This run uses the IHP SG13G2 PDK with a modified .lib file. The gates' delay, capacitance and power values were changed, so the results differ from those of the original IHP SG13G2. The other PDK files (.lef, .gds, wire RC) are unchanged.

--- src/rtl/ob_mk_table_sched_if.sv ---
// ============================================================================
//  ob_mk_table_sched_if
//  Requester-side bundle of the book-side table scheduler: head ops from the
//  match engine, cancels and tail inserts from command ingress, and the
//  registered cancel response.
//  Rev 1.0 - initial release
// ============================================================================
`default_nettype none

interface ob_mk_table_sched_if #(
  parameter int UID_W = 8,
  parameter int TBL_W = 40
);
  // Head op channel (match engine)
  logic             hd_req_vld;
  logic [1:0]       hd_req_op;
  logic [TBL_W-1:0] hd_req_tbl;
  logic             hd_req_rdy;
  // Cancel channel (command ingress)
  logic             cn_req_vld;
  logic [UID_W-1:0] cn_req_uid;
  logic             cn_req_rdy;
  // Tail insert channel (command ingress)
  logic             in_req_vld;
  logic [TBL_W-1:0] in_req_tbl;
  logic             in_req_rdy;
  // Cancel response
  logic             cn_rsp_vld;
  logic             cn_rsp_hit;
  logic [TBL_W-1:0] cn_rsp_tbl;

  modport master (
    output hd_req_vld, hd_req_op, hd_req_tbl,
    output cn_req_vld, cn_req_uid,
    output in_req_vld, in_req_tbl,
    input  hd_req_rdy, cn_req_rdy, in_req_rdy,
    input  cn_rsp_vld, cn_rsp_hit, cn_rsp_tbl
  );

  modport slave (
    input  hd_req_vld, hd_req_op, hd_req_tbl,
    input  cn_req_vld, cn_req_uid,
    input  in_req_vld, in_req_tbl,
    output hd_req_rdy, cn_req_rdy, in_req_rdy,
    output cn_rsp_vld, cn_rsp_hit, cn_rsp_tbl
  );
endinterface

`default_nettype wire

--- src/rtl/ob_mk_table_sched.sv ---
// ============================================================================
//  ob_mk_table_sched
//  Single-port scheduler in front of one order-book table (one side).
//  Grants at most one table modification per cycle (head > cancel > insert,
//  with an anti-starvation override for inserts), gates ops on the registered
//  full/empty status, returns registered cancel responses and runs a flush
//  sequence that pops the table until empty.
//  Rev 1.0 - initial release
// ============================================================================
`default_nettype none

module ob_mk_table_sched #(
  parameter int STARVE_MAX = 8,   // legal range 1..255
  parameter int UID_W      = 8,
  parameter int TBL_W      = 40   // uid occupies the top UID_W bits
) (
  input  logic                clk,
  input  logic                rst,
  ob_mk_table_sched_if.slave  req,
  input  logic                flush_req_i,
  output logic                flush_busy_o,
  output logic                flush_done_o,
  output logic                head_pop_o,
  output logic                head_push_o,
  output logic [TBL_W-1:0]    head_push_tbl_o,
  output logic                head_upt_o,
  output logic [TBL_W-1:0]    head_upt_tbl_o,
  output logic                insert_o,
  output logic [TBL_W-1:0]    insert_tbl_o,
  output logic                cancel_o,
  output logic [UID_W-1:0]    cancel_uid_o,
  input  logic                cancel_hit_w_i,
  input  logic [TBL_W-1:0]    cancel_hit_tbl_w_i,
  input  logic                full_w_i,
  input  logic                empty_w_i
);

  localparam logic [1:0] OP_POP     = 2'd0;
  localparam logic [1:0] OP_PUSH    = 2'd1;
  localparam logic [1:0] OP_UPT     = 2'd2;
  localparam logic [7:0] STARVE_LIM = STARVE_MAX[7:0];

  typedef enum logic [1:0] {
    S_RUN   = 2'd0,
    S_FLUSH = 2'd1,
    S_DONE  = 2'd2
  } state_t;

  state_t           state_q, state_d;
  logic             full_q, empty_q;
  logic [7:0]       starve_q, starve_d;
  logic             rsp_vld_q, rsp_hit_q;
  logic [TBL_W-1:0] rsp_tbl_q;

  logic hd_elig, in_elig;
  logic gnt_hd, gnt_cn, gnt_in;
  logic flush_pop, flush_done;
  logic live;

  // Head eligibility depends on the op: pop/update need entries, push needs room
  always_comb begin
    hd_elig = 1'b0;
    case (req.hd_req_op)
      OP_POP, OP_UPT: hd_elig = req.hd_req_vld && !empty_q;
      OP_PUSH:        hd_elig = req.hd_req_vld && !full_q;
      default:        hd_elig = 1'b0;   // reserved op is never granted
    endcase
  end

  assign in_elig = req.in_req_vld && !full_q;

  // FSM next state plus RUN-state arbitration; one grant at most per cycle
  always_comb begin
    state_d    = state_q;
    gnt_hd     = 1'b0;
    gnt_cn     = 1'b0;
    gnt_in     = 1'b0;
    flush_pop  = 1'b0;
    flush_done = 1'b0;
    case (state_q)
      S_RUN: begin
        if (starve_q == STARVE_LIM && in_elig) gnt_in = 1'b1;
        else if (hd_elig)                      gnt_hd = 1'b1;
        else if (req.cn_req_vld)               gnt_cn = 1'b1;
        else if (in_elig)                      gnt_in = 1'b1;
        // the grant above still completes in the cycle the flush starts
        if (flush_req_i) state_d = S_FLUSH;
      end
      S_FLUSH: begin
        flush_pop = !empty_q;
        if (empty_q) state_d = S_DONE;
      end
      S_DONE: begin
        flush_done = 1'b1;
        state_d    = S_RUN;
      end
      default: state_d = S_RUN;
    endcase
  end

  // Insert starvation counter: counts lost arbitrations of an eligible insert
  always_comb begin
    starve_d = starve_q;
    if (!req.in_req_vld || gnt_in)
      starve_d = '0;
    else if (state_q == S_RUN && in_elig && starve_q != STARVE_LIM)
      starve_d = starve_q + 8'd1;
  end

  // Every handshake and table pin is forced low while reset is asserted
  assign live = !rst;

  assign req.hd_req_rdy = live && gnt_hd;
  assign req.cn_req_rdy = live && gnt_cn;
  assign req.in_req_rdy = live && gnt_in;

  assign head_pop_o      = live && ((gnt_hd && req.hd_req_op == OP_POP) || flush_pop);
  assign head_push_o     = live && gnt_hd && req.hd_req_op == OP_PUSH;
  assign head_upt_o      = live && gnt_hd && req.hd_req_op == OP_UPT;
  assign insert_o        = live && gnt_in;
  assign cancel_o        = live && gnt_cn;
  assign head_push_tbl_o = head_push_o ? req.hd_req_tbl : '0;
  assign head_upt_tbl_o  = head_upt_o  ? req.hd_req_tbl : '0;
  assign insert_tbl_o    = insert_o    ? req.in_req_tbl : '0;
  assign cancel_uid_o    = cancel_o    ? req.cn_req_uid : '0;

  assign flush_busy_o = (state_q != S_RUN);
  assign flush_done_o = live && flush_done;

  assign req.cn_rsp_vld = rsp_vld_q;
  assign req.cn_rsp_hit = rsp_hit_q;
  assign req.cn_rsp_tbl = rsp_tbl_q;

  // State, table status mirror and starvation counter
  always_ff @(posedge clk or posedge rst) begin
    if (rst) begin
      state_q  <= S_RUN;
      full_q   <= 1'b0;
      empty_q  <= 1'b1;
      starve_q <= '0;
    end else begin
      state_q  <= state_d;
      full_q   <= full_w_i;
      empty_q  <= empty_w_i;
      starve_q <= starve_d;
    end
  end

  // Cancel response captured from the table one cycle after the grant
  always_ff @(posedge clk or posedge rst) begin
    if (rst) begin
      rsp_vld_q <= 1'b0;
      rsp_hit_q <= 1'b0;
      rsp_tbl_q <= '0;
    end else begin
      rsp_vld_q <= gnt_cn;
      rsp_hit_q <= gnt_cn && cancel_hit_w_i;
      rsp_tbl_q <= (gnt_cn && cancel_hit_w_i) ? cancel_hit_tbl_w_i : '0;
    end
  end

endmodule

`default_nettype wire

--- src/flat_wrapper.sv ---
// flat-port wrapper written by rule: the top's interface ports become plain ports
module ob_mk_table_sched_flat 
#(
  parameter int STARVE_MAX = 8,                        
  parameter int UID_W      = 8,
  parameter int TBL_W      = 40                                     
)
  (clk, rst, flush_req_i, flush_busy_o, flush_done_o, head_pop_o, head_push_o, head_push_tbl_o, head_upt_o, head_upt_tbl_o, insert_o, insert_tbl_o, cancel_o, cancel_uid_o, cancel_hit_w_i, cancel_hit_tbl_w_i, full_w_i, empty_w_i, req_hd_req_vld, req_hd_req_op, req_hd_req_tbl, req_cn_req_vld, req_cn_req_uid, req_in_req_vld, req_in_req_tbl, req_hd_req_rdy, req_cn_req_rdy, req_in_req_rdy, req_cn_rsp_vld, req_cn_rsp_hit, req_cn_rsp_tbl);
  ob_mk_table_sched_if #(.UID_W(UID_W), .TBL_W(TBL_W)) req_i ();
  input  logic clk;
  input  logic rst;
  input  logic flush_req_i;
  output logic flush_busy_o;
  output logic flush_done_o;
  output logic head_pop_o;
  output logic head_push_o;
  output logic [TBL_W-1:0] head_push_tbl_o;
  output logic head_upt_o;
  output logic [TBL_W-1:0] head_upt_tbl_o;
  output logic insert_o;
  output logic [TBL_W-1:0] insert_tbl_o;
  output logic cancel_o;
  output logic [UID_W-1:0] cancel_uid_o;
  input  logic cancel_hit_w_i;
  input  logic [TBL_W-1:0] cancel_hit_tbl_w_i;
  input  logic full_w_i;
  input  logic empty_w_i;
  input wire logic [$bits(req_i.hd_req_vld)-1:0] req_hd_req_vld;
  input wire logic [$bits(req_i.hd_req_op)-1:0] req_hd_req_op;
  input wire logic [$bits(req_i.hd_req_tbl)-1:0] req_hd_req_tbl;
  input wire logic [$bits(req_i.cn_req_vld)-1:0] req_cn_req_vld;
  input wire logic [$bits(req_i.cn_req_uid)-1:0] req_cn_req_uid;
  input wire logic [$bits(req_i.in_req_vld)-1:0] req_in_req_vld;
  input wire logic [$bits(req_i.in_req_tbl)-1:0] req_in_req_tbl;
  output wire logic [$bits(req_i.hd_req_rdy)-1:0] req_hd_req_rdy;
  output wire logic [$bits(req_i.cn_req_rdy)-1:0] req_cn_req_rdy;
  output wire logic [$bits(req_i.in_req_rdy)-1:0] req_in_req_rdy;
  output wire logic [$bits(req_i.cn_rsp_vld)-1:0] req_cn_rsp_vld;
  output wire logic [$bits(req_i.cn_rsp_hit)-1:0] req_cn_rsp_hit;
  output wire logic [$bits(req_i.cn_rsp_tbl)-1:0] req_cn_rsp_tbl;
  assign req_i.hd_req_vld = req_hd_req_vld;
  assign req_i.hd_req_op = req_hd_req_op;
  assign req_i.hd_req_tbl = req_hd_req_tbl;
  assign req_i.cn_req_vld = req_cn_req_vld;
  assign req_i.cn_req_uid = req_cn_req_uid;
  assign req_i.in_req_vld = req_in_req_vld;
  assign req_i.in_req_tbl = req_in_req_tbl;
  assign req_hd_req_rdy = req_i.hd_req_rdy;
  assign req_cn_req_rdy = req_i.cn_req_rdy;
  assign req_in_req_rdy = req_i.in_req_rdy;
  assign req_cn_rsp_vld = req_i.cn_rsp_vld;
  assign req_cn_rsp_hit = req_i.cn_rsp_hit;
  assign req_cn_rsp_tbl = req_i.cn_rsp_tbl;
  ob_mk_table_sched #(.STARVE_MAX(STARVE_MAX), .UID_W(UID_W), .TBL_W(TBL_W)) u_core (.clk(clk), .rst(rst), .req(req_i), .flush_req_i(flush_req_i), .flush_busy_o(flush_busy_o), .flush_done_o(flush_done_o), .head_pop_o(head_pop_o), .head_push_o(head_push_o), .head_push_tbl_o(head_push_tbl_o), .head_upt_o(head_upt_o), .head_upt_tbl_o(head_upt_tbl_o), .insert_o(insert_o), .insert_tbl_o(insert_tbl_o), .cancel_o(cancel_o), .cancel_uid_o(cancel_uid_o), .cancel_hit_w_i(cancel_hit_w_i), .cancel_hit_tbl_w_i(cancel_hit_tbl_w_i), .full_w_i(full_w_i), .empty_w_i(empty_w_i));
endmodule
--- config.mk ---
export PLATFORM = ihp-sg13g2
export DESIGN_NAME = ob_mk_table_sched_flat
export DESIGN_NICKNAME = d
export VERILOG_FILES = /design/src/rtl/ob_mk_table_sched_if.sv /design/src/rtl/ob_mk_table_sched.sv /design/src/flat_wrapper.sv
export SDC_FILE = /design/constraint.sdc
export NUM_CORES = 1
export LEC_CHECK = 0
export ABC_AREA = 1
export BUFFER_PORTS_ARGS = -buffer_cell sg13g2_buf_4
export CAP_MARGIN = 20
export CORE_MARGIN = 20
export CORE_UTILIZATION = 41
export DETAILED_ROUTE_END_ITERATION = 6
export LIB_FILES = /design/modified/sg13g2_stdcell_typ_1p20V_25C.lib
export PLACE_DENSITY = 0.88
export SYNTH_ARGS = -nofsm -noshare
export SYNTH_HDL_FRONTEND = slang
export SYNTH_SLANG_ARGS = --single-unit
--- constraint.sdc ---
create_clock -name clk -period 4.7 [get_ports clk]
set_clock_uncertainty 0.15 [all_clocks]
set_input_delay 0.94 -clock clk [delete_from_list [all_inputs] [get_ports clk]]
set_output_delay 0.94 -clock clk [all_outputs]
set_load 0.02 [all_outputs]
--- ihp-sg13g2_excerpts/config.mk ---
# From ihp-sg13g2/config.mk (excerpt)
# The design's config.mk overrides what is set with ?=.
export DONT_USE_CELLS += \
sg13g2_lgcp_1 \
sg13g2_sighold \
sg13g2_slgcp_1 \
sg13g2_dfrbp_2
export CORE_MARGIN ?= 17.5
export PLACE_DENSITY ?= 0.65
export MIN_ROUTING_LAYER    ?= Metal2
export MAX_ROUTING_LAYER    ?= Metal5
--- ihp-sg13g2_excerpts/tech.lef ---
# From ihp-sg13g2/lef/sg13g2_tech.lef (excerpt)
LAYER Metal1
  TYPE ROUTING ;
  DIRECTION HORIZONTAL ;
  PITCH 0.42 ;
  WIDTH 0.16 ;
END Metal1
LAYER Metal2
  TYPE ROUTING ;
  DIRECTION VERTICAL ;
  PITCH 0.48 ;
  WIDTH 0.20 ;
END Metal2
LAYER Metal3
  TYPE ROUTING ;
  DIRECTION HORIZONTAL ;
  PITCH 0.42 ;
  WIDTH 0.20 ;
END Metal3
LAYER Metal4
  TYPE ROUTING ;
  DIRECTION VERTICAL ;
  PITCH 0.48 ;
  WIDTH 0.20 ;
END Metal4
LAYER Metal5
  TYPE ROUTING ;
  DIRECTION HORIZONTAL ;
  PITCH 0.42 ;
  WIDTH 0.20 ;
END Metal5
# From ihp-sg13g2/lef/sg13g2_stdcell.lef (excerpt)
SITE CoreSite
  CLASS CORE ;
  SIZE 0.48 BY 3.78 ;
END CoreSite
--- ihp-sg13g2_excerpts/setRC.tcl ---
# From ihp-sg13g2/setRC.tcl (excerpt)
# Resistance in kohm and capacitance in pF, per um of wire. Final timing uses extracted values instead.
set_layer_rc -layer Metal2 -resistance 2.53519E-03 -capacitance 1.69121E-04
set_layer_rc -layer Metal3 -resistance 1.54329E-03 -capacitance 1.82832E-04
set_layer_rc -layer Metal4 -resistance 6.31424E-04 -capacitance 1.66454E-04
set_layer_rc -layer Metal5 -resistance 6.84051E-04 -capacitance 8.57431E-05
set_wire_rc -signal -resistance 2.07259E-03 -capacitance 1.73072E-04
set_wire_rc -clock -resistance 2.48603E-03 -capacitance 1.44812E-04
--- ihp-sg13g2_excerpts/modified/cells.lib ---
/* modified .lib: these are not the original PDK's values */
/* An excerpt, not the whole library; the values are the modified ones that the flow read. Cells:
   for some kinds of gate, the type with the most instances after synthesis (run 1). It also covers
   part of the worst setup path after synthesis (run 1). Delay tables are given for some arcs of
   that path, cut to the rows and columns near its slews and loads. The other tables are samples,
   cut to their first index points. Other cells, attributes and tables are omitted. */
/* /design/modified/sg13g2_stdcell_typ_1p20V_25C.lib (modified) */
library (sg13g2_stdcell_typ_1p20V_25C) {
  delay_model : table_lookup;
  capacitive_load_unit (1,pf);
  leakage_power_unit : "1pW";
  time_unit : "1ns";
  voltage_unit : "1V";
  nom_voltage : 1.2;
  power_lut_template (POWER_7x7ds1) {
    variable_1 : input_transition_time;
    variable_2 : total_output_net_capacitance;
  }
  lu_table_template (TIMING_DELAY_7x7ds1) {
    variable_1 : input_net_transition;
    variable_2 : total_output_net_capacitance;
  }
  power_lut_template (passive_POWER_7x1ds1) {
    variable_1 : input_transition_time;
  }
  cell (sg13g2_a21oi_1) {
    area : 9.072;
    cell_leakage_power : 113.332;
    pin (Y) {
      direction : "output";
      function : "!((A1*A2)+B1)";
      timing () {
        related_pin : "A1";
        timing_sense : negative_unate;
        timing_type : combinational;
        cell_rise (TIMING_DELAY_7x7ds1) {
          index_1 ("0.0186, 0.0966, 0.174");
          index_2 ("0.001, 0.0234, 0.039");
          values ( \
            "0.0483175, 0.184064, 0.276798", \
            "0.0748272, 0.217497, 0.310668", \
            "0.0893387, 0.245606, 0.339962" \
          );
        }
      }
    }
    pin (A1) {
      direction : "input";
      capacitance : 0.00286322;
      rise_capacitance : 0.00283662;
      fall_capacitance : 0.00288982;
    }
    pin (A2) {
      direction : "input";
      capacitance : 0.00289702;
      rise_capacitance : 0.00294103;
      fall_capacitance : 0.002853;
    }
    pin (B1) {
      direction : "input";
      capacitance : 0.00273438;
      rise_capacitance : 0.00280136;
      fall_capacitance : 0.0026674;
    }
  }
  cell (sg13g2_and2_1) {
    area : 9.072;
    cell_leakage_power : 122.473;
    pin (X) {
      direction : "output";
      function : "(A*B)";
      timing () {
        related_pin : "A";
        timing_sense : positive_unate;
        timing_type : combinational;
        cell_rise (TIMING_DELAY_7x7ds1) {
          index_1 ("0.0186, 0.0966");
          index_2 ("0.001, 0.0234");
          values ( \
            "0.102098, 0.208026", \
            "0.15167, 0.259097" \
          );
        }
      }
    }
    pin (A) {
      direction : "input";
      capacitance : 0.00221203;
      rise_capacitance : 0.0022136;
      fall_capacitance : 0.00221044;
    }
    pin (B) {
      direction : "input";
      capacitance : 0.00220642;
      rise_capacitance : 0.00225286;
      fall_capacitance : 0.00215998;
    }
  }
  cell (sg13g2_buf_1) {
    area : 7.2576;
    pin (X) {
      direction : "output";
      function : "A";
      timing () {
        related_pin : "A";
        timing_sense : positive_unate;
        timing_type : combinational;
        cell_rise (TIMING_DELAY_7x7ds1) {
          index_1 ("0.0186, 0.0966, 0.174");
          index_2 ("0.001, 0.0234");
          values ( \
            "0.0636172, 0.147603", \
            "0.106207, 0.191012", \
            "0.132849, 0.218597" \
          );
        }
      }
    }
    pin (A) {
      direction : "input";
      capacitance : 0.00251236;
      rise_capacitance : 0.00254493;
      fall_capacitance : 0.0024798;
    }
  }
  cell (sg13g2_buf_2) {
    area : 9.072;
    pin (X) {
      direction : "output";
      function : "A";
      timing () {
        related_pin : "A";
        timing_sense : positive_unate;
        timing_type : combinational;
        cell_fall (TIMING_DELAY_7x7ds1) {
          index_1 ("0.3294, 0.6408, 1.263");
          index_2 ("0.001, 0.0468, 0.078");
          values ( \
            "0.198188, 0.287126, 0.332333", \
            "0.256472, 0.356549, 0.403005", \
            "0.326861, 0.445884, 0.4942" \
          );
        }
      }
    }
    pin (A) {
      direction : "input";
      capacitance : 0.00290738;
      rise_capacitance : 0.00295593;
      fall_capacitance : 0.00285883;
    }
  }
  cell (sg13g2_buf_8) {
    area : 23.5872;
    cell_leakage_power : 401.76;
    pin (X) {
      direction : "output";
      function : "A";
    }
    pin (A) {
      direction : "input";
      capacitance : 0.00950802;
      rise_capacitance : 0.00966682;
      fall_capacitance : 0.00934922;
    }
  }
  cell (sg13g2_dfrbpq_1) {
    area : 48.9888;
    cell_leakage_power : 510.516;
    pin (Q) {
      direction : "output";
      function : "IQ";
      timing () {
        related_pin : "CLK";
        timing_sense : non_unate;
        timing_type : rising_edge;
        cell_rise (TIMING_DELAY_7x7ds1) {
          index_1 ("0.0186, 0.0966, 0.174");
          index_2 ("0.001, 0.0234, 0.039");
          values ( \
            "0.246973, 0.350058, 0.418498", \
            "0.306335, 0.410329, 0.478952", \
            "0.346892, 0.450695, 0.5193" \
          );
        }
      }
    }
    pin (CLK) {
      direction : "input";
      capacitance : 0.00365598;
      rise_capacitance : 0.00391954;
      fall_capacitance : 0.00334848;
      internal_power () {
        rise_power (passive_POWER_7x1ds1) {
          index_1 ("0.0186, 0.0966, 0.174");
          values ( \
            "0.00662808, 0.0063963, 0.00641214" \
          );
        }
      }
    }
    pin (D) {
      direction : "input";
      capacitance : 0.0018739;
      rise_capacitance : 0.00186058;
      fall_capacitance : 0.00188723;
    }
    pin (RESET_B) {
      direction : "input";
      capacitance : 0.00671439;
      rise_capacitance : 0.0067275;
      fall_capacitance : 0.00670346;
    }
    ff (IQ,IQN) {
      clear : "RESET_B'";
      clocked_on : "CLK";
      next_state : "D";
    }
  }
  cell (sg13g2_inv_1) {
    area : 5.4432;
    cell_leakage_power : 38.432;
    pin (Y) {
      direction : "output";
      function : "!(A)";
      timing () {
        related_pin : "A";
        timing_sense : negative_unate;
        timing_type : combinational;
        cell_rise (TIMING_DELAY_7x7ds1) {
          index_1 ("0.0186, 0.0966");
          index_2 ("0.001, 0.0234, 0.039, 0.0648, 0.108, 0.18, 0.3");
          values ( \
            "0.0333148, 0.137533, 0.207582, 0.323214, 0.516626, 0.83944, 1.37618", \
            "0.0645301, 0.206354, 0.279194, 0.395201, 0.588786, 0.912948, 1.44862" \
          );
        }
      }
      internal_power () {
        related_pin : "A";
        rise_power (POWER_7x7ds1) {
          index_1 ("0.0186, 0.0966");
          index_2 ("0.001, 0.0234, 0.039");
          values ( \
            "0.00168539, 0.00216731, 0.00216068", \
            "0.00168489, 0.00189904, 0.00198414" \
          );
        }
      }
    }
    pin (A) {
      direction : "input";
      capacitance : 0.00369901;
      rise_capacitance : 0.00376577;
      fall_capacitance : 0.00363227;
    }
  }
  cell (sg13g2_nand2_1) {
    area : 7.2576;
    cell_leakage_power : 77.9958;
    pin (Y) {
      direction : "output";
      function : "!(A*B)";
    }
    pin (A) {
      direction : "input";
      capacitance : 0.00279935;
      rise_capacitance : 0.00283981;
      fall_capacitance : 0.00275889;
    }
    pin (B) {
      direction : "input";
      capacitance : 0.00288878;
      rise_capacitance : 0.00300315;
      fall_capacitance : 0.00277439;
    }
  }
  cell (sg13g2_nand2_2) {
    area : 10.8864;
    pin (Y) {
      direction : "output";
      function : "!(A*B)";
      timing () {
        related_pin : "B";
        timing_sense : negative_unate;
        timing_type : combinational;
        cell_fall (TIMING_DELAY_7x7ds1) {
          index_1 ("1.263, 2.5074");
          index_2 ("0.001, 0.0468");
          values ( \
            "0.173719, 0.559398", \
            "0.233912, 0.762837" \
          );
        }
      }
    }
    pin (A) {
      direction : "input";
      capacitance : 0.00542387;
      rise_capacitance : 0.00551369;
      fall_capacitance : 0.00533406;
    }
    pin (B) {
      direction : "input";
      capacitance : 0.00554174;
      rise_capacitance : 0.00577374;
      fall_capacitance : 0.00530973;
    }
  }
  cell (sg13g2_nor2b_1) {
    area : 9.072;
    cell_leakage_power : 156.31;
    pin (Y) {
      direction : "output";
      function : "!(A+!B_N)";
      timing () {
        related_pin : "A";
        timing_sense : negative_unate;
        timing_type : combinational;
        cell_rise (TIMING_DELAY_7x7ds1) {
          index_1 ("0.0186, 0.0966, 0.174");
          index_2 ("0.001, 0.0234, 0.039");
          values ( \
            "0.0508637, 0.242047, 0.371889", \
            "0.0838859, 0.292838, 0.422846", \
            "0.101687, 0.340995, 0.473053" \
          );
        }
      }
      internal_power () {
        related_pin : "B_N";
        rise_power (POWER_7x7ds1) {
          index_1 ("0.0186, 0.0966, 0.174");
          index_2 ("0.001, 0.0234, 0.039");
          values ( \
            "0.00436584, 0.0045332, 0.00452125", \
            "0.00426615, 0.00448037, 0.00457411", \
            "0.00423278, 0.00442954, 0.00443637" \
          );
        }
      }
    }
    pin (A) {
      direction : "input";
      capacitance : 0.00347894;
      rise_capacitance : 0.00356688;
      fall_capacitance : 0.003391;
    }
    pin (B_N) {
      direction : "input";
      capacitance : 0.00269646;
      rise_capacitance : 0.00273239;
      fall_capacitance : 0.00266053;
    }
  }
}
Results with the modified .lib:
; After elaboration in Yosys (flattened, before gate mapping)
; Cells that the tools add are included.
[word_totals]
output_inout_bits = 180
word_cells = 68
reg_bits = 54
input_bits = 139
[op_classes]
n_eq_ne = 8
add_sub_neg = 1
muxes = 25
n_reduce_logical = 27
[op_table]
columns = cell, n
row1 = 40-bit two-way mux, 4
row2 = 8-bit two-way mux, 3
row3 = 1-bit logical AND, 15
row4 = 1-bit two-way mux, 14
row5 = "8-bit by 1-bit adder with 8-bit output, second input constant", 1
row6 = "8-bit by 4-bit == test with 1-bit output, second input constant", 1
row7 = "8-bit by 4-bit inequality test with 1-bit output, second input constant", 1
row8 = "2-bit by 1-bit == test with 1-bit output, second input constant", 2
row9 = "2-bit == test, second input constant", 2
row10 = 1-bit zero test, 4
row11 = 2-bit zero test, 2
row12 = 2-bit two-way mux, 2
row13 = 2-bit case mux with 2 select lines, 1
row14 = 2-bit nonzero test, 2
row15 = 1-bit logical OR, 2
row16 = "2-bit by 1-bit inequality test with 1-bit output, second input constant", 1
row17 = "2-bit inequality test, second input constant", 1
row18 = 1-bit case mux with 2 select lines, 1
row19 = 2-bit AND reduction, 1
row20 = 2-bit OR reduction, 1

; Depth between registers and ports, before layout
; Gate-level depths: netlist (run 1).
[logic_depth]
depth_word = 9
ltp_mapped = 10
mapped_depth_nobuf = 9

; Least setup slack after synthesis (run 1)
; No wires, ideal clock.
[synth_timing]
kind = input port to output port
from = input port rst
to = output port req_in_req_rdy
path_stages = 5
arrival_ns = 3.705
slack_ns = -0.095
required_time_ns = 3.610
path_cell_list = inv_1 nand2_2 buf_2 inv_1 buf_1
[synth_between]
elab_chain_len = 2
[synth_rtl]
columns = element, line_no
row1 = "start, declared", flat_wrapper.sv:11  ; input logic rst;
row2 = 1-bit zero test, ob_mk_table_sched.sv:111  ; assign live = !rst;
row3 = 1-bit logical AND, -
row4 = "end, declared", flat_wrapper.sv:37  ; output wire logic [$bits(req_i.in_req_rdy)-1:0] req_in_req_rdy;
; No other way between the ends.

; Final worst setup path (run 1)
[layout_timing]
from = input port req_in_req_vld
to = output port head_upt_tbl_o[2]
[layout_between]
elab_chain_len = 7
[layout_rtl]
columns = element, line_no
row1 = "start, declared", flat_wrapper.sv:33  ; input wire logic [$bits(req_i.in_req_vld)-1:0] req_in_req_vld;
row2 = 1-bit logical AND, ob_mk_table_sched.sv:70  ; assign in_elig = req.in_req_vld && !full_q;
row3 = 1-bit logical AND, ob_mk_table_sched.sv:82  ; if (starve_q == STARVE_LIM && in_elig) gnt_in = 1'b1;
row4 = 1-bit two-way mux, ob_mk_table_sched.sv:82
row5 = 1-bit two-way mux, ob_mk_table_sched.sv:80  ; case (state_q)
row6 = 1-bit logical AND (2 in series), ob_mk_table_sched.sv:119  ; assign head_upt_o = live && gnt_hd && req.hd_req_op == OP_UPT;
row7 = 40-bit two-way mux, ob_mk_table_sched.sv:123  ; assign head_upt_tbl_o = head_upt_o ? req.hd_req_tbl : '0;
row8 = "end, declared", flat_wrapper.sv:19  ; output logic [TBL_W-1:0] head_upt_tbl_o;
; No other way between the ends.

; Use of the excerpt's cells after synthesis (run 1)
[synth_cells_by_type]
columns = cell_type, n, total_area_um2
row1 = inv_1, 55, 299.4
row2 = dfrbpq_1, 54, 2645.4
row3 = nor2b_1, 49, 444.5
row4 = nand2_1, 28, 203.2
row5 = buf_8, 12, 283.0
row6 = buf_2, 5, 45.4
row7 = a21oi_1, 4, 36.3
row8 = nand2_2, 3, 32.7
row9 = and2_1, 2, 18.1
row10 = buf_1, 2, 14.5
row11 = types not in the excerpt (13), 167, 1772.7
row12 = total, 381, 5795.2

; Slew, load and delay along the worst setup path after synthesis (run 1)
; No wires, ideal clock.
[synth_launch]
kind = input port to output port
input_arrival_ns = 0.9400
[synth_arcs]
columns = cell_type, pins, edges, in_slew_ns, load_pF, cell_delay_ns, out_arrival_ns
row1 = inv_1, A -> Y, fall -> rise, 0.0000, 0.3773, 1.7048, 2.6448
row2 = nand2_2, B -> Y, rise -> fall, 2.4659, 0.0148, 0.3901, 3.0349
row3 = buf_2, A -> X, fall -> fall, 0.3528, 0.0342, 0.2676, 3.3025
row4 = inv_1, A -> Y, fall -> rise, 0.0928, 0.0225, 0.1977, 3.5002
row5 = buf_1, A -> X, rise -> rise, 0.1727, 0.0200, 0.2051, 3.7053
[synth_path_end]
arrival_ns = 3.7053
required_time_ns = 3.6100
slack_ns = -0.0953

Results with the modified .lib:
==> out/qor.csv, run 1 <==
metric,value,unit
dpl cell area,10200,sq um
Post-DRT Antenna Nets,0,
TritonRoute pass-1 iters,4,
fin crit share,80.1,%
"commonest non-fill, non-tap cell in the layout",buf_4,
Crit Path Category,in -> out,
worst-margin pin slew,0.560,ns
fillers,575,
Final Core Density,76.7,%
"Reg clk slew, reported paths",0.07,ns
CTS sink cnt,54,
post-synthesis sequential area ratio,45.6,%
CP Capture Type,output pin,
Tmin final,3.77,ns
CTS tree,built,
number of global-route vias before repair,3474,
routability cong.,0.673,
Final Max Tran Viols,0,
initial antenna violation count,0,
RSZ-0062 raised after global routing,false,
hold buffer count at cts,0,
Pleak,273,nW
share of cells above drive strength 1,59.5,%
antenna cells,0,
area fraction of the dominant cell type after synthesis,45.6,%
Yosys top cell by area,dfrbpq_1,
final hold viol count,0,
multi-input combinational cell area,2280,sq um
I/O pin total,319,
CTS H-tree depth,3,
dpl cells,710,
area of the die,25200,sq um
Mapped Area,5800,sq um
Hold Crit Class,reg -> reg,
Clock Root Buffer,buf_4,
"top cells by area, synth","dfrbpq_1 (46%), nor2_2 (9.0%), nor2b_2 (8.5%)",
row count,30,
setup violators final,0,
Mapped Cells,381,
area grow syn2layout,78.0,%
max-fanout violation count,0,
Post-CTS Setup Bufs,0,
Tap Count,0,
Critical Path RT,3.61,ns
detailed-route via count,3390,
GRT Residual Overflow,0,
First DRT Iteration DRCs,176,
Hold WS,0.306,ns
pre-CTS WS,0.938,ns
Final WS setup,0.935,ns
Total Power,785,uW
most frequent cells in the layout,"buf_4 (328), inv_1 (56), dfrbpq_1 (54)",
drt total wl,20800,microns
cts repair resizes,0,
Max-slew headroom,77.7,%
first-pass GRT wire length,29600,microns
die height,159,microns
Non-Filler Instances,721,
"Clk Latency, worst-skew pair",0.32,ns
largest net degree at the start of global routing,9,
PwrDens,76.1,nW/um^2
Avg Synthesized Cell Area,15.2,sq um
CP Launch Type,input pin,
Reg area,2650,sq um
Vias/cell,4.70,
Setup Total Neg Slack,0,ns
worst path arrival time,2.68,ns
Port Buffer Count,318,
"critical path fanouts, max",7,
"Warnings, synthesis",1,
syn nets,520,
status,finished clean,
post-DP HPWL,19100,microns
CTS Buffer Depth,2,
GRT Total Usage,10.9,%
Finished Cell Area,10300,sq um
Starting Density,43.1,%
fmax,266,MHz
"flops & latches, synth",54,
DR DRC count,0,
max-cap violations,0,
Die W,159,microns
Worst VDD drop,0.720,mV
wire length per cell,28.9,microns
CTS Buf Count,9,
core area,13400,sq um
Final #Nets,860,
Yosys cell types,23,
-- worst paths after layout --
kind / start / endpoint / slack, ns / cells past startpoint
max: req_in_req_vld / head_upt_tbl_o[2] / 0.93 / 10
min: u_core.empty_q / u_core.state_q[1] / 0.31 / 1
max reg2reg: u_core.starve_q[0] / u_core.req.cn_rsp_tbl[3] / 2.09 / 9
min reg2reg: u_core.empty_q / u_core.state_q[1] / 0.31 / 1
max in group asynchronous: rst / u_core.req.cn_rsp_hit / 2.27 / 5
min in group asynchronous: rst / u_core.req.cn_rsp_vld / 0.85 / 2
-- report_power, final --
group          internal, mW  switching, mW
combinational         0.111          0.110
sequential            0.390        0.00821
clock                0.0565          0.109
total                 0.558          0.227
-- worst max-delay path: stages --
cell     delay, ns
buf_4         0.08
inv_2         0.08
nor2_2        0.07
nand3_1       0.08
and2_1        0.24
nand3_1       0.33
buf_1         0.26
buf_1         0.24
nor2_1        0.17
buf_4         0.19
-- cells in the mapped netlist --
| cell | number |
|---|---|
| buf_16 | 3 |
| buf_8 | 12 |
| inv_1 | 55 |
| buf_4 | 1 |
| nor2b_2 | 39 |
| nor2b_1 | 49 |
| buf_2 | 5 |
| nand3b_1 | 2 |
| buf_1 | 2 |
| a21o_1 | 1 |
| nand3_1 | 8 |
| nand2_1 | 28 |
| and2_1 | 2 |
| nand2b_1 | 3 |
| dfrbpq_1 | 54 |
| nor3_1 | 4 |
| nor2_1 | 46 |
| a21oi_1 | 4 |
| and3_1 | 1 |
| nand4_1 | 1 |
| inv_2 | 10 |
| nor2_2 | 48 |
| nand2_2 | 3 |
-- cell families (layout without fill, tap and decap cells) --
family                 Yosys count  in the layout  synth area share (%)
AND/OR/NAND/NOR                234            234                  38.6
AO/OA/AOI/OAI                    5              5                 0.845
flip-flops                      54             54                  45.6
buffers and inverters           88            428                  14.9
-- sequential cells by signal, summed over array words and instances (netlist names) --
signal / count
u_core.full_q: 1
u_core.req.cn_rsp_vld: 1
u_core.req.cn_rsp_tbl: 40
u_core.starve_q: 8
u_core.req.cn_rsp_hit: 1
u_core.state_q: 2
u_core.empty_q: 1
-- layout make-up --
class,instances,share of cell area (%)
repair buffers,352,47.2
flip-flops and latches,54,25.6
multi-input cells,239,22.1
inverters,65,3.62
clock buffers,9,1.27
clock inverters,2,0.106
-- metal layers --
metal / vias to the layer above / GRT usage (%) / wire [microns]
Metal1: 1820 / - / -
Metal2: 1510 / 28.3 / 11500
Metal3: 60 / 16.3 / 8890
Metal4: 0 / 0.393 / 402
Metal5: - / 0 / 0
(Power assumes the default switching activity.)
==> inputs of run 2 (changes only) <==
Settings changed: ABC_AREA 1 to 0, CORE_UTILIZATION 41 to 40, PLACE_DENSITY 0.88 to 0.87.
Clock period 4.7 ns to 3.6 ns, I/O delays scaled along.
Results with the modified .lib:
==> out/qor.csv, run 2 <==
metric,value,unit
final hold viol count,0,
Hold Path End,u_core.full_q,
max-fanout violation count,0,
initial antenna violation count,0,
CP dominant cell by count,buf_1,
FF-to-FF End,u_core.starve_q[7],
Commonest cells post-synth,"inv_1 (96), nor3_1 (86), and2_1 (81)",
area fraction of the dominant cell type after synthesis,46.0,%
number of global-route vias before repair,3948,
antenna cells,0,
"commonest non-fill, non-tap cell in the layout",buf_4,
HP Start,full_w_i,
Worst VDD drop,2.14,mV
"setup slack, reg-to-reg",1.35,ns
"Top FF cell, synth",dfrbpq_1,
Setup Total Neg Slack,0,ns
max reg flops,40,
largest net degree at the start of global routing,9,
Final #Nets,903,
most frequent cells in the layout,"buf_4 (327), inv_1 (97), nor3_1 (86)",
"Slowest-stage cell, CP",dfrbpq_1,
syn nets,556,
Worst path max stage delay,0.37,ns
family with the most delay on the worst path,buffers and inverters,
setup violators final,0,
Critical Path RT,2.73,ns
Post-DRT Antenna Nets,0,
"Warnings, synthesis",1,
worst hold path stage count,1,
hold buffer count at cts,0,
Pleak,246,nW
PwrDens,94.8,nW/um^2
worst path buffer plus inverter count,5,
worst path arrival time,2.56,ns
Starting Density,42.4,%
Tap Count,0,
Yosys cell types,29,
"critical path fanouts, max",8,
Final Max Tran Viols,0,
CTS sink cnt,54,
Mapped Area,5750,sq um
worst-case reg-to-reg path depth,6,
Worst setup startpoint,u_core.state_q[1],
"flops & latches, synth",54,
area of the die,25600,sq um
CTS Buffer Depth,2,
fmax,292,MHz
core area,13600,sq um
routability cong.,0.657,
fin crit share,95.2,%
CTS Buf Count,9,
RSZ-0062 raised after global routing,false,
worst-margin pin slew,0.363,ns
"Reg clk slew, reported paths",0.07,ns
CTS H-tree depth,3,
drt total wl,22600,microns
most common cell in the netlist,inv_1,
post-DP HPWL,20400,microns
first-pass GRT wire length,32300,microns
Tmin final,3.43,ns
die height,160,microns
Die W,160,microns
I/O pin total,319,
"Clk Latency, worst-skew pair",0.32,ns
DR DRC count,0,
dpl cells,753,
Final Core Density,78.4,%
Vias/cell,5.10,
detailed-route via count,3900,
Yosys top cell by area,dfrbpq_1,
status,finished clean,
max-cap violations,0,
Hold Crit Class,in -> reg,
share of cells above drive strength 1,44.9,%
area grow syn2layout,85.0,%
wire length per cell,29.6,microns
Avg Synthesized Cell Area,13.8,sq um
TritonRoute pass-1 iters,4,
Worst R2R Start,u_core.state_q[1],
Post-CTS Setup Bufs,0,
Non-Filler Instances,764,
cts repair resizes,0,
Mapped Cells,417,
Max-slew headroom,85.5,%
row count,30,
Clock Root Buffer,buf_4,
GRT Residual Overflow,0,
CP Capture Type,output pin,
"top cells by area, synth","dfrbpq_1 (46%), nor3_1 (14%), and2_1 (13%)",
CTS tree,built,
Crit Path Category,reg -> out,
CP Launch Type,register,
post-synthesis sequential area ratio,46.0,%
First DRT Iteration DRCs,252,
Port Buffer Count,318,
CP Cell Sequence,nor2_2 > inv_4 > buf_1 > nor2_1 > a22oi_1 > buf_2 > buf_1 > nor3_1 > buf_4,
GRT Total Usage,11.7,%
==> run 2: where the power goes <==
part           switching (mW)  internal, mW
registers              0.0117         0.508
clock network           0.139        0.0737
logic                   0.148         0.127
==> run 2: layout make-up <==
cell class	count	area (sq um)
inverters	97	535
multi-input cells	231	2270
repair buffers	371	5040
clock inverters	2	10.9
flip-flops and latches	54	2650
fillers	585	2920
clock buffers	9	131
==> run 2: cell families after synthesis <==
group | after synthesis | synth area share [%]
AOI/OAI and AO/OA | 7 | 1.26
buffers and inverters | 132 | 14.5
and+or+nand+nor | 217 | 36.5
xor gates and xnor gates | 7 | 1.77
DFF | 54 | 46.0
==> run 2: per-layer routing <==
metal | up-vias | track usage [%] | wire length (microns)
Metal2 | 1795 | 31.0 | 12500
Metal5 | - | 0 | 7
Metal1 | 2020 | - | -
Metal4 | 4 | 0 | 504
Metal3 | 81 | 17.3 | 9630
==> run 2: through the flow <==
| stage | instance area, sq um | hold slack, ns | power (mW) | worst slack (ns) |
|---|---|---|---|---|
| global route | 10600 | 0.327 | 1.05 | 0.0324 |
| CTS | 10600 | 0.349 | 1.01 | 0.203 |
| detailed placement | 10500 | 0.333 | 0.803 | 0.280 |
| global placement | 10500 | 0.310 | 0.794 | 0.366 |
| finish | 10600 | 0.361 | 1.01 | 0.172 |
| floorplan | 5750 | 0.289 | 0.646 | 0.274 |
==> run 2: how the worst max path moves through the flow <==
| stage | to | cells past startpoint |
|---|---|---|
| 2_1_floorplan | head_pop_o | 4 |
| 3_3_place_gp | head_upt_tbl_o[21] | 9 |
| 3_5_place_dp | head_push_tbl_o[37] | 8 |
| 4_1_cts | insert_tbl_o[23] | 9 |
| 5_1_grt | insert_tbl_o[13] | 9 |
| 6_report | insert_tbl_o[13] | 9 |
==> inputs of run 3 (changes only) <==
--- a/constraint.sdc
+++ b/constraint.sdc
@@ -4,2 +4,2 @@
 set_output_delay 0.72 -clock clk [all_outputs]
-set_load 0.02 [all_outputs]
+set_load 0.01 [all_outputs]
Results with the modified .lib:
==> out/qor.csv, run 3 (synthesis results as in run 2) <==
metric,value,unit
initial antenna violation count,0,
Hold WS,0.353,ns
hold buffer count at cts,0,
Final Core Density,78.3,%
area grow syn2layout,84.7,%
worst-margin pin slew,0.370,ns
core area,13600,sq um
clock network fraction of total power,21.9,%
"critical path fanouts, max",8,
drt total wl,22200,microns
fmax,300,MHz
Reg area,2650,sq um
most frequent cells in the layout,"buf_4 (328), inv_1 (97), nor3_1 (86)",
max reg flops,40,
area of the die,25600,sq um
Setup Total Neg Slack,0,ns
Tap Count,0,
Clock Root Buffer,buf_4,
DR DRC count,0,
Worst VDD drop,1.34,mV
Final #Nets,903,
Final Max Tran Viols,0,
Vias/cell,5.03,
worst path arrival time,2.47,ns
largest net degree at the start of global routing,9,
CTS Buf Count,9,
CTS sink cnt,54,
max-cap violations,0,
Flop pwr share,52.5,%
Sw Share,28.4,%
Crit Path Category,reg -> out,
fillers,568,
CP Capture Type,output pin,
fin crit share,92.6,%
setup violators final,0,
Port Buffer Count,318,
antenna cells,0,
dpl cells,752,
detailed-route via count,3846,
final hold viol count,0,
Max-slew headroom,85.3,%
row count,30,
TritonRoute pass-1 iters,4,
Hold Crit Class,in -> reg,
GRT Total Usage,11.5,%
"commonest non-fill, non-tap cell in the layout",buf_4,
Pleak,251,nW
combinational share of power,25.6,%
wire length per cell,29.1,microns
die height,160,microns
routability cong.,0.653,
CTS H-tree depth,3,
dpl cell area,10500,sq um
PwrDens,93.2,nW/um^2
Non-Filler Instances,764,
"Clk Latency, worst-skew pair",0.33,ns
CP Launch Type,register,
CTS tree,built,
"Reg clk slew, reported paths",0.07,ns
First DRT Iteration DRCs,199,
Post-DRT Antenna Nets,0,
status,finished clean,
I/O pin total,319,
Tmin final,3.34,ns
Finished Cell Area,10600,sq um
max-fanout violation count,0,
number of global-route vias before repair,3933,
post-DP HPWL,20000,microns
CTS Buffer Depth,2,
GRT Residual Overflow,0,
Internal,708,uW
Critical Path RT,2.73,ns
multi-input combinational cell area,2270,sq um
NetSw,281,uW
first-pass GRT wire length,31600,microns
Die W,160,microns
share of cells above drive strength 1,44.5,%
RSZ-0062 raised after global routing,false,
Starting Density,42.4,%
run 3: final cells by class:
class	instances	share of cell area [%]
timing repair buffer	371	47.3
sequential	54	24.9
multi-input combinational	231	21.4
inverter	97	5.04
clock buffer	9	1.23
clock inverter	2	0.103
run 3: worst paths after layout:
path | startpoint | end | slack (ns) | cells past startpoint
max | u_core.state_q[1] | insert_tbl_o[15] | 0.26 | 9
min | full_w_i | u_core.full_q | 0.35 | 1
max reg2reg | u_core.state_q[1] | u_core.starve_q[6] | 1.10 | 8
min reg2reg | u_core.state_q[1] | u_core.state_q[0] | 0.36 | 1
max in group asynchronous | rst | u_core.req.cn_rsp_tbl[23] | 1.78 | 4
min in group asynchronous | rst | u_core.starve_q[0] | 0.65 | 2
run 3: metal layers:
layer	up-vias	GRT usage, %	routed length (microns)
Metal3	90	17.5	9420
Metal2	1737	29.7	12300
Metal1	2017	-	-
Metal4	2	0.194	523
Metal5	-	0	26
run 3: power by group through the flow:
stage | registers [mW] | clock network [mW] | logic (mW)
finish | 0.519 | 0.217 | 0.253
global placement | 0.528 | 0 | 0.245
global route | 0.520 | 0.245 | 0.275
CTS | 0.519 | 0.223 | 0.254
floorplan | 0.532 | 0 | 0.0947
detailed placement | 0.529 | 0 | 0.253
run 3: timing repair:
item / in CTS / in global routing
setup buffers: 0 / 1
resized for setup: 0 / 0
endpoints found under the setup margin: 0 / 5
run 3: metrics by stage:
| step | setup WS, ns | power [mW] |
|---|---|---|
| final | 0.265 | 0.990 |
| after global routing | 0.0347 | 1.04 |
| after CTS | 0.216 | 0.996 |
| after detailed placement | 0.311 | 0.782 |
| after global placement | 0.360 | 0.773 |
| after floorplan | 0.377 | 0.627 |
run 3: worst max-delay path, cell delays in order (launching register included):
cell and delay [ns]:
dfrbpq_1 0.37, nor2_2 0.26, inv_4 0.09, buf_1 0.22, nor2_1 0.14, a22oi_1 0.22
buf_4 0.21, buf_1 0.21, nor3_1 0.21, buf_4 0.20
